===== src/rtl/rv32_bus_arbiter.sv =====
// N-master to 1-slave round-robin bus arbiter; the grant is held until the slave completes.
// Optional busy timeout enabled by defining RV32_BUS_ARBITER_TIMEOUT_EN.
module rv32_bus_arbiter #(
   parameter int unsigned NUM_MASTERS    = 2,
   parameter int unsigned ADDR_WIDTH     = 32,
   parameter int unsigned DATA_WIDTH     = 32,
   parameter int unsigned TIMEOUT_CYCLES = 256
) (
   input  logic                                  clk,
   input  logic                                  reset,
   input  logic [NUM_MASTERS*ADDR_WIDTH-1:0]     m_address_in,
   input  logic [NUM_MASTERS-1:0]                m_read_in,
   input  logic [NUM_MASTERS-1:0]                m_write_in,
   input  logic [NUM_MASTERS*(DATA_WIDTH/8)-1:0] m_write_mask_in,
   input  logic [NUM_MASTERS*DATA_WIDTH-1:0]     m_write_value_in,
   output logic [DATA_WIDTH-1:0]                 m_read_value_out,
   output logic [NUM_MASTERS-1:0]                m_ready_out,
   output logic [ADDR_WIDTH-1:0]                 address_out,
   output logic                                  read_out,
   output logic                                  write_out,
   output logic [DATA_WIDTH/8-1:0]               write_mask_out,
   output logic [DATA_WIDTH-1:0]                 write_value_out,
   input  logic [DATA_WIDTH-1:0]                 read_value_in,
   input  logic                                  ready_in,
   output logic                                  error_out
);

   localparam int unsigned MASK_WIDTH = DATA_WIDTH / 8;
   localparam int unsigned GW         = $clog2(NUM_MASTERS);

   typedef enum logic {IDLE, BUSY} state_t;

   state_t                 state_q, state_d;
   logic [GW-1:0]          grant_q, grant_d;
   logic [GW-1:0]          last_q, last_d;
   logic [NUM_MASTERS-1:0] req;
   logic [GW-1:0]          sel;
   logic                   sel_vld;

`ifdef RV32_BUS_ARBITER_TIMEOUT_EN
   localparam int unsigned CW = (TIMEOUT_CYCLES > 1) ? $clog2(TIMEOUT_CYCLES) : 1;
   logic [CW-1:0] cnt_q, cnt_d;
`endif

   assign req              = m_read_in | m_write_in;
   assign m_read_value_out = read_value_in;

   // Round-robin search starting one past the previous winner.
   always_comb begin
      int unsigned idx;
      idx     = 0;
      sel     = '0;
      sel_vld = 1'b0;
      for (int unsigned k = 1; k <= NUM_MASTERS; k++) begin
         idx = (32'(last_q) + k) % NUM_MASTERS;
         if (!sel_vld && req[GW'(idx)]) begin
            sel     = GW'(idx);
            sel_vld = 1'b1;
         end
      end
   end

   always_comb begin
      int unsigned g;
      g               = 32'(grant_q);
      state_d         = state_q;
      grant_d         = grant_q;
      last_d          = last_q;
      address_out     = '0;
      read_out        = 1'b0;
      write_out       = 1'b0;
      write_mask_out  = '0;
      write_value_out = '0;
      m_ready_out     = '0;
      error_out       = 1'b0;
`ifdef RV32_BUS_ARBITER_TIMEOUT_EN
      cnt_d           = cnt_q;
`endif
      case (state_q)
         IDLE: begin
`ifdef RV32_BUS_ARBITER_TIMEOUT_EN
            cnt_d = '0;
`endif
            if (sel_vld) begin
               grant_d = sel;
               last_d  = sel;
               state_d = BUSY;
            end
         end
         BUSY: begin
            address_out          = m_address_in[g*ADDR_WIDTH +: ADDR_WIDTH];
            read_out             = m_read_in[grant_q];
            write_out            = m_write_in[grant_q];
            write_mask_out       = m_write_mask_in[g*MASK_WIDTH +: MASK_WIDTH];
            write_value_out      = m_write_value_in[g*DATA_WIDTH +: DATA_WIDTH];
            m_ready_out[grant_q] = ready_in;
            if (ready_in) begin
               state_d = IDLE;
            end
`ifdef RV32_BUS_ARBITER_TIMEOUT_EN
            else if (cnt_q == CW'(TIMEOUT_CYCLES - 1)) begin
               m_ready_out[grant_q] = 1'b1;
               error_out            = 1'b1;
               state_d              = IDLE;
            end else begin
               cnt_d = cnt_q + 1'b1;
            end
`endif
         end
         default: state_d = IDLE;
      endcase
   end

   always_ff @(posedge clk) begin
      if (reset) begin
         state_q <= IDLE;
         grant_q <= '0;
         last_q  <= GW'(NUM_MASTERS - 1);
`ifdef RV32_BUS_ARBITER_TIMEOUT_EN
         cnt_q   <= '0;
`endif
      end else begin
         state_q <= state_d;
         grant_q <= grant_d;
         last_q  <= last_d;
`ifdef RV32_BUS_ARBITER_TIMEOUT_EN
         cnt_q   <= cnt_d;
`endif
      end
   end

endmodule


===== config.mk =====
export PLATFORM = asap7
export DESIGN_NAME = rv32_bus_arbiter
export DESIGN_NICKNAME = d
export VERILOG_FILES = /design/src/rtl/rv32_bus_arbiter.sv
export SDC_FILE = /design/constraint.sdc
export NUM_CORES = 1
export LEC_CHECK = 0
export BUFFER_PORTS_ARGS = -buffer_cell BUFx4_ASAP7_75t_R
export CORE_ASPECT_RATIO = 2
export CORE_UTILIZATION = 35
export CORNER = TC
export DETAILED_ROUTE_END_ITERATION = 12
export GPL_TIMING_DRIVEN = 0
export PLACE_DENSITY = 0.84
export SYNTH_ARGS = -nofsm -noshare
export SYNTH_HDL_FRONTEND = slang
export SYNTH_SLANG_ARGS = --single-unit
export TNS_END_PERCENT = 5

===== constraint.sdc =====
# times in ps, capacitances in fF
create_clock -name clk -period 320 [get_ports clk]
set_clock_uncertainty 15 [all_clocks]
set_input_delay 64 -clock clk [delete_from_list [all_inputs] [get_ports clk]]
set_output_delay 64 -clock clk [all_outputs]
set_load 3 [all_outputs]

===== asap7_excerpts/config.mk =====
# Some lines of asap7/config.mk
# The design's config.mk overrides what is set with ?=.
export DONT_USE_CELLS          = *x1p*_ASAP7* *xp*_ASAP7*
export DONT_USE_CELLS          += SDF* ICG*
export IO_PLACER_H             ?= M4
export IO_PLACER_V             ?= M5
export PLACE_DENSITY ?= 0.60
export MIN_ROUTING_LAYER       ?= M2
export MIN_CLK_ROUTING_LAYER   ?= M4
export MAX_ROUTING_LAYER       ?= M7

===== asap7_excerpts/tech.lef =====
# Some lines of asap7/lef/asap7_tech_1x_201209.lef
LAYER M1
  TYPE ROUTING ;
  DIRECTION VERTICAL ;
  PITCH 0.036 ;
  WIDTH 0.018 ;
END M1
LAYER M2
  TYPE ROUTING ;
  DIRECTION HORIZONTAL ;
  WIDTH 0.018 ;
  PITCH 0.045 0.036 ;
END M2
LAYER M3
  TYPE ROUTING ;
  DIRECTION VERTICAL ;
  PITCH 0.036 ;
  WIDTH 0.018 ;
END M3
LAYER M4
  TYPE ROUTING ;
  DIRECTION HORIZONTAL ;
  PITCH 0.048 ;
  WIDTH 0.024 ;
END M4
LAYER M5
  TYPE ROUTING ;
  DIRECTION VERTICAL ;
  PITCH 0.048 ;
  WIDTH 0.024 ;
END M5
LAYER M6
  TYPE ROUTING ;
  DIRECTION HORIZONTAL ;
  PITCH 0.064 ;
  WIDTH 0.032 ;
END M6
LAYER M7
  TYPE ROUTING ;
  DIRECTION VERTICAL ;
  PITCH 0.064 ;
  WIDTH 0.032 ;
  TYPE ROUTING ;
  DIRECTION VERTICAL ;
END M7
# Some lines of asap7/lef/asap7sc7p5t_28_R_1x_220121a.lef
SITE asap7sc7p5t
  CLASS CORE ;
  SIZE 0.054 BY 0.270 ;
END asap7sc7p5t

===== asap7_excerpts/setRC.tcl =====
# Some lines of asap7/setRC.tcl
# Resistance in kohm and capacitance in fF, per um of wire. Final timing uses extracted values instead.
set_layer_rc -layer M2 -resistance 4.62311E-02 -capacitance 1.84542E-01
set_layer_rc -layer M3 -resistance 3.63251E-02 -capacitance 1.53955E-01
set_layer_rc -layer M4 -resistance 2.03083E-02 -capacitance 1.89434E-01
set_layer_rc -layer M5 -resistance 1.93005E-02 -capacitance 1.71593E-01
set_layer_rc -layer M6 -resistance 1.18619E-02 -capacitance 1.76146E-01
set_layer_rc -layer M7 -resistance 1.25311E-02 -capacitance 1.47030E-01
set_wire_rc -signal -resistance 3.23151E-02 -capacitance 1.73323E-01
set_wire_rc -clock -resistance 5.13971E-02 -capacitance 1.44549E-01

===== asap7_excerpts/cells.lib =====
/* Parts of the Liberty data used for synthesis and timing (excerpt, values as in the source).
   Cells: for some kinds of gate, the type with the most total area after synthesis. Some cells of
   the worst setup path after layout are included. Delay tables are given for some arcs of that
   path, cut to the rows and columns near its slews and loads. Where several tables fit an arc's
   edges, the slowest sets its delay; tables that set no delay on this path are left out. Further
   tables are examples, with their first few index points only. All files have the units and
   conditions of the first. Everything else is left out. */
/* asap7/lib/NLDM/asap7sc7p5t_AO_RVT_TT_nldm_211120.lib.gz */
library (asap7sc7p5t_AO_RVT_TT_nldm_211120) {
  delay_model : table_lookup;
  capacitive_load_unit (1,ff);
  leakage_power_unit : "1pW";
  time_unit : "1ps";
  voltage_unit : "1V";
  nom_temperature : 25;
  nom_voltage : 0.7;
  operating_conditions (PVT_0P7V_25C) {
    process : 1;
    temperature : 25;
    voltage : 0.7;
  }
  lu_table_template (delay_template_7x7_x1) {
    variable_1 : input_net_transition;
    variable_2 : total_output_net_capacitance;
  }
  cell (AO21x1_ASAP7_75t_R) {
    area : 0.08748;
    leakage_power () {
      value : 121.333;
    }
    pin (Y) {
      direction : output;
      function : "(A1 * A2) + (B)";
      max_capacitance : 46.08;
      timing () {
        related_pin : "B";
        timing_sense : positive_unate;
        timing_type : combinational;
        when : "(!A1 * A2)";
        cell_fall (delay_template_7x7_x1) {
          index_1 ("5, 10");
          index_2 ("0.72, 1.44");
          values ( \
            "20.81, 23.8612", \
            "22.0584, 25.1099" \
          );
        }
      }
    }
    pin (A1) {
      direction : input;
      capacitance : 0.556025;
    }
    pin (A2) {
      direction : input;
      capacitance : 0.57002;
    }
    pin (B) {
      direction : input;
      capacitance : 0.570737;
    }
  }
}
/* asap7/lib/NLDM/asap7sc7p5t_INVBUF_RVT_TT_nldm_220122.lib.gz */
library (asap7sc7p5t_INVBUF_RVT_TT_nldm_211120) {
  lu_table_template (delay_template_7x7_x1) {
    variable_1 : input_net_transition;
    variable_2 : total_output_net_capacitance;
  }
  cell (BUFx12_ASAP7_75t_R) {
    area : 0.23328;
    pin (Y) {
      direction : output;
      function : "A";
      max_capacitance : 368.64;
      timing () {
        related_pin : "A";
        timing_sense : positive_unate;
        timing_type : combinational;
        cell_fall (delay_template_7x7_x1) {
          index_1 ("20, 40");
          index_2 ("5.76, 11.52, 23.04, 46.08");
          values ( \
            "29.1456, 31.9539, 36.486, 44.1122", \
            "36.3429, 39.1342, 43.6433, 51.2553" \
          );
        }
      }
    }
    pin (A) {
      direction : input;
      capacitance : 1.20393;
    }
  }
  cell (BUFx2_ASAP7_75t_R) {
    area : 0.0729;
    leakage_power () {
      value : 136.426;
    }
    pin (Y) {
      direction : output;
      function : "A";
      max_capacitance : 92.16;
    }
    pin (A) {
      direction : input;
      capacitance : 0.534279;
    }
  }
  cell (BUFx4_ASAP7_75t_R) {
    area : 0.10206;
    pin (Y) {
      direction : output;
      function : "A";
      max_capacitance : 184.32;
      timing () {
        related_pin : "A";
        timing_sense : positive_unate;
        timing_type : combinational;
        cell_fall (delay_template_7x7_x1) {
          index_1 ("5, 10");
          index_2 ("2.88, 5.76");
          values ( \
            "26.2343, 29.8807", \
            "27.8941, 31.5193" \
          );
        }
      }
    }
    pin (A) {
      direction : input;
      capacitance : 0.538751;
    }
  }
  cell (BUFx6f_ASAP7_75t_R) {
    area : 0.1458;
    pin (Y) {
      direction : output;
      function : "A";
      max_capacitance : 184.32;
      timing () {
        related_pin : "A";
        timing_sense : positive_unate;
        timing_type : combinational;
        cell_fall (delay_template_7x7_x1) {
          index_1 ("10, 20");
          index_2 ("2.88, 5.76, 11.52, 23.04");
          values ( \
            "17.6858, 19.9362, 23.7036, 30.4251", \
            "21.2604, 23.4789, 27.2467, 33.9522" \
          );
        }
      }
    }
    pin (A) {
      direction : input;
      capacitance : 1.20287;
    }
  }
}
/* asap7/lib/NLDM/asap7sc7p5t_SEQ_RVT_TT_nldm_220123.lib */
library (asap7sc7p5t_SEQ_RVT_TT_nldm_220123) {
  lu_table_template (delay_template_7x7) {
    variable_1 : input_net_transition;
    variable_2 : total_output_net_capacitance;
  }
  cell (DFFHQNx1_ASAP7_75t_R) {
    area : 0.2916;
    pin (QN) {
      direction : output;
      function : "IQN";
      max_capacitance : 46.08;
      timing () {
        related_pin : "CLK";
        timing_sense : non_unate;
        timing_type : rising_edge;
        cell_fall (delay_template_7x7) {
          index_1 ("5, 10");
          index_2 ("0.72, 1.44");
          values ( \
            "45.3965, 50.6291", \
            "47.1353, 52.3665" \
          );
        }
      }
    }
    pin (CLK) {
      direction : input;
      capacitance : 0.474736;
    }
    pin (D) {
      direction : input;
      capacitance : 0.558822;
    }
    ff (IQN,IQNN) {
      clocked_on : "CLK";
      next_state : "!D";
    }
  }
}
/* asap7/lib/NLDM/asap7sc7p5t_SIMPLE_RVT_TT_nldm_211120.lib.gz */
library (asap7sc7p5t_SIMPLE_RVT_TT_nldm_211120) {
  lu_table_template (delay_template_7x7_x1) {
    variable_1 : input_net_transition;
    variable_2 : total_output_net_capacitance;
  }
  power_lut_template (power_template_7x7_x1) {
    variable_1 : input_transition_time;
    variable_2 : total_output_net_capacitance;
  }
  cell (AND2x2_ASAP7_75t_R) {
    area : 0.08748;
    leakage_power () {
      value : 149.786;
    }
    pin (Y) {
      direction : output;
      function : "(A * B)";
      max_capacitance : 92.16;
      timing () {
        related_pin : "A";
        timing_sense : positive_unate;
        timing_type : combinational;
        cell_fall (delay_template_7x7_x1) {
          index_1 ("5, 10, 20, 40");
          index_2 ("1.44, 2.88");
          values ( \
            "19.9919, 23.1239", \
            "21.725, 24.9537", \
            "25.4196, 28.5315", \
            "32.0602, 35.2617" \
          );
        }
      }
      internal_power () {
        related_pin : "B";
        rise_power (power_template_7x7_x1) {
          index_1 ("5, 10, 20");
          index_2 ("1.44, 2.88");
          values ( \
            "0.175097, 0.183024", \
            "0.171715, 0.179555", \
            "0.165623, 0.170173" \
          );
        }
      }
    }
    pin (A) {
      direction : input;
      capacitance : 0.483326;
    }
    pin (B) {
      direction : input;
      capacitance : 0.526322;
    }
  }
  cell (AND2x4_ASAP7_75t_R) {
    area : 0.1458;
    pin (Y) {
      direction : output;
      function : "(A * B)";
      max_capacitance : 184.32;
      timing () {
        related_pin : "B";
        timing_sense : positive_unate;
        timing_type : combinational;
        cell_fall (delay_template_7x7_x1) {
          index_1 ("10, 20");
          index_2 ("2.88, 5.76, 11.52");
          values ( \
            "19.9531, 23.0185, 28.2811", \
            "23.5853, 26.6441, 31.7598" \
          );
        }
      }
    }
    pin (A) {
      direction : input;
      capacitance : 1.02282;
    }
    pin (B) {
      direction : input;
      capacitance : 0.986417;
    }
  }
}

# Use of the excerpt's cells after synthesis
[synth_cell_usage]
columns = ["lib_cell", "count", "total_area_um2"]
rows = [
  ["AND2x2", 117, 10.235],
  ["AO21x1", 72, 6.299],
  ["AND2x4", 23, 3.353],
  ["BUFx2", 39, 2.843],
  ["BUFx6f", 7, 1.021],
  ["DFFHQNx1", 3, 0.875],
  ["types not in the excerpt (14)", 27, 2.449],
  ["all cells", 288, 27.075],
]

# Slew, load and delay along the final worst setup path
# With extracted wires. A load is pins plus wire; the timer also models wire resistance, so a delay can differ from the table's value at that load.
[layout_path_start]
path_kind = "register to output"
launch_clk_at_ps = 44.0
[layout_path_arcs]
columns = ["lib_cell", "arc", "edge_in_out", "input_wire_delay_ps", "input_transition_ps", "fanout", "output_load_fF", "cell_delay_ps", "out_arrival_ps"]
rows = [
  ["DFFHQNx1", "CLK -> QN", "rise -> fall", 0.0, 9.9, 1, 1.31, 51.3, 95.3],
  ["BUFx12", "A -> Y", "fall -> fall", 0.1, 23.7, 10, 13.27, 33.6, 129.0],
  ["BUFx6f", "A -> Y", "fall -> fall", 0.6, 17.2, 10, 6.57, 22.5, 152.1],
  ["AND2x2", "A -> Y", "fall -> fall", 1.5, 13.8, 1, 0.91, 21.9, 175.6],
  ["AO21x1", "B -> Y", "fall -> fall", 0.1, 8.2, 1, 1.11, 23.2, 198.9],
  ["AND2x4", "B -> Y", "fall -> fall", 0.1, 12.5, 1, 0.77, 18.6, 217.6],
  ["BUFx4", "A -> Y", "fall -> fall", 0.1, 6.9, 1, 3.32, 27.3, 244.9],
]
[layout_capture]
t_arrival_ps = 245.3
required_ps = 241.0
path_slack_ps = -4.3

==> run summary <==
The flow ran to the end, but the final reports show violations. The final reports fail on negative setup slack. The number of max-cap violations is 0. The worst slack at placement came out at approximately 42 ps. The count of final setup violators came out at 58. CTS built an H-tree with a depth of 1. The overflow left after global routing is 0. The post-CTS setup buffer count came out at 0. In this run the vertical extent of the chip is approximately 14 um. The mean instance size in the synthesized netlist is roughly 0.094 um^2.

Combinational cells account for a little under nine tenths of the total power. In this run, the clock network consumes about a tenth of the power. The number of global-route vias before repair came out at 3569. The number of synthesis warnings came out at 1.

After detailed routing, the M4 layer carries approximately 160 um of wire. The switching power came out at between 0.09 and 0.1 mW. The TritonCTS clock tree is done.

Leaving out fill and tap cells, the most frequent cells in the layout are 249 x BUFx4_ASAP7_75t_R, 117 x AND2x2_ASAP7_75t_R, 72 x AO21x1_ASAP7_75t_R. The number of DRC markers in iteration 0 is 48. The post-synthesis register bit count came out at 3. The share of total power dissipated in sequential elements is roughly 4.8%. The layout-stage area growth over the synthesis result is 103.8%. The critical path is of the reg -> out type. The required arrival time at the worst endpoint is between 200 and 250 ps.

The finished cells cover 55.19 um^2. The post-route minimum period came out at ~320 ps. The area of the die came out at 118.7 um^2.

Global routing used ~11% of the available tracks. The routed length per placed instance came out at 1.804 um. Traced cell by cell, the critical path runs through BUFx12 > BUFx6f > AND2x2 > AO21x1 > AND2x4 > BUFx4. STA classifies the critical path startpoint as a flip-flop. Counting cells, the worst reg-to-reg path comes to 4. The floorplan step set the die width to around 8 um.

The share of Yosys cell area claimed by the top area cell type is 37.80%. By area the synthesized netlist is led by AND2x2_ASAP7_75t_R 38%, AO21x1_ASAP7_75t_R 23%, AND2x4_ASAP7_75t_R 12%. Leaving out fill and tap cells, the most frequent cell in the layout is BUFx4_ASAP7_75t_R. The number of nets in the final layout is approximately 700. After detailed routing, the total wire length is approximately 1100 um.

Clock-pin slew was measured on the worst setup and hold paths at just under 10 ps. The total power density per cell area is slightly below 5000 nW/um^2. The fmax is 3084 MHz.

The standard cell area after detailed placement is between 50 and 60 um^2. The average via count per standard cell came out at 5.371. The number of placement rows is 45. The number of different library cells used by synthesis comes to 20. Cells with a size suffix above 1 make up a little over four fifths of the layout.

The wire length of the first global-routing pass came out at between 1500 and 2000 um. No sink is reached through more buffers than the 2 on the longest clock path. The peak ir drop on the vdd network is ~1.2 mV.

The clock net in this run drives a total of 3 sinks. Setup repair after global routing could not meet its margin everywhere. The number of clock buffers added by TritonCTS is 3. The area of the core is roughly 75 um^2. The boundary pin count is 280. The final count of pins violating max slew is 0. The final critical-path share of the clock period came out at 101.3%.

The total chip power is ~0.27 mW. The reported leakage power is around 60 nW. The congestion estimate from routability-driven global placement came to about 0.56. The design internal power is 0.1835 mW. The post-route DRC violation count is 0. The worst-case headroom to the max-slew limit is 83.26%. In the final timing run, aggregate negative setup slack is -109.3 ps. Detailed placement finished with a half-perimeter wire length of between 1000 and 1500 um. 0 antenna diodes ended up in the layout.

The routed length on M3 came out at ~500 um. The quantity of I/O buffers inserted on ports came out at around 250. The first detailed-routing pass ran for 2 iterations.

The data arrival at the endpoint of the critical path is roughly 250 ps. Summing over every cut layer, the via total after detailed routing is 3373. The clock latency reported for the late side of the worst-skew pair came out at about 44 ps. After detailed routing, the wire length on M2 is between 300 and 400 um. The final-report hold violation count is 0.

The biggest area contributor in the post-synthesis netlist is AND2x2_ASAP7_75t_R. The type of the worst min-delay path is in -> reg. The worst setup path is captured at an output pin. The cell count of the worst hold path came out at 2. The summed instance area of the synthesized netlist came out at between 20 and 30 um^2. At the pin with the least slew margin, the transition time is 53.56 ps. The synthesized instance count came out at about 290. The biggest cell delay along the critical path is about 50 ps. The sequential-to-total area share from yosys stat came out at 3.231%. The post-synth net total came out at between 400 and 500.

The tree is rooted in a BUFx4_ASAP7_75t_R. The worst-path maximum fanout is 10. Net switching is 33.02% of the power.

Entering global routing, the biggest net connects 11 pins. Hold repair after CTS inserted 0 buffers. The worst path setup slack after routing came out at -4.300 ps. The number of routed nets with antenna violations came out at 0. The slowest stage of the critical path belongs to the cell DFFHQNx1_ASAP7_75t_R. The initial core utilization is 36.20%.
-- cell families (layout without fill, tap and decap cells) --
family	count (synthesis)	in the layout	share of synthesized area, %
compound gates	75	75	24.50
buf+inv	60	310	18.96
flops	3	3	3.231
other cells	1	1	0.1616
simple gates	149	149	53.15
-- flip-flops by register name, indices dropped and copies added (netlist names) --
name and flops:
state_q 1, last_q 1, grant_q 1
-- final cells by class --
class	count	area [um^2]
multi-input cells	224	21.02
repair buffers	246	25.11
tie cells	1	0.04374
clock buffers	4	0.3791
flip-flops and latches	3	0.8748
well taps	90	2.624
plain buffers	56	4.913
fillers	412	19.61
inverters	4	0.2187
-- Yosys cell counts --
master,count
AND2x2_ASAP7_75t_R,117
AND2x4_ASAP7_75t_R,23
AND3x1_ASAP7_75t_R,3
AO21x1_ASAP7_75t_R,72
AOI21x1_ASAP7_75t_R,1
BUFx12f_ASAP7_75t_R,1
BUFx2_ASAP7_75t_R,39
BUFx3_ASAP7_75t_R,9
BUFx6f_ASAP7_75t_R,7
DFFHQNx1_ASAP7_75t_R,3
INVx1_ASAP7_75t_R,3
INVx4_ASAP7_75t_R,1
NAND2x1_ASAP7_75t_R,1
NOR2x1_ASAP7_75t_R,1
OA21x2_ASAP7_75t_R,1
OAI21x1_ASAP7_75t_R,1
OR2x2_ASAP7_75t_R,2
OR3x1_ASAP7_75t_R,1
OR4x1_ASAP7_75t_R,1
TIELOx1_ASAP7_75t_R,1
-- worst max-delay path: cells and delay by family, from the launching register on --
| kind | cells | cell delay, ps |
|---|---|---|
| AO/OA/AOI/OAI | 1 | 23 |
| flip-flops | 1 | 51 |
| AND/OR/NAND/NOR | 2 | 41 |
| buffers and inverters | 3 | 83 |
-- metrics by stage --
stage,std cells,util [%],hold WS (ps)
after floorplan,288,-,43.71
after global placement,624,73.27,52.80
after detailed placement,624,73.27,54.94
after CTS,628,73.78,22.50
after global routing,628,73.78,22.84
final,628,73.78,22.50
-- power groups by stage --
stage / registers (mW) / clock network, mW / logic [mW]
floorplan: 0.0133 / 0 / 0.135
global placement: 0.0134 / 0 / 0.234
detailed placement: 0.0135 / 0 / 0.236
CTS: 0.0131 / 0.0259 / 0.237
global route: 0.0132 / 0.0271 / 0.244
finish: 0.0131 / 0.0259 / 0.235
-- routing by layer --
layer,share of wire (%),global-route usage [%]
M2,29,18.75
M3,44,22.55
M4,14,7.218
M5,13,7.544
M6,0,0
M7,0,0
-- worst paths after layout --
kind                              start             endpoint  slack (ps)
worst max-delay path            grant_q  write_value_out[30]          -4
worst min-delay path              reset              grant_q          23
worst max register to register  state_q              state_q         146
worst min register to register   last_q              grant_q          56
-- repair_timing --
action                                  4_1_cts  5_1_grt
gates resized for setup                       2        0
endpoints found under the setup margin       69       69
pin swaps                                     0        0
(Power assumes the default switching activity.)
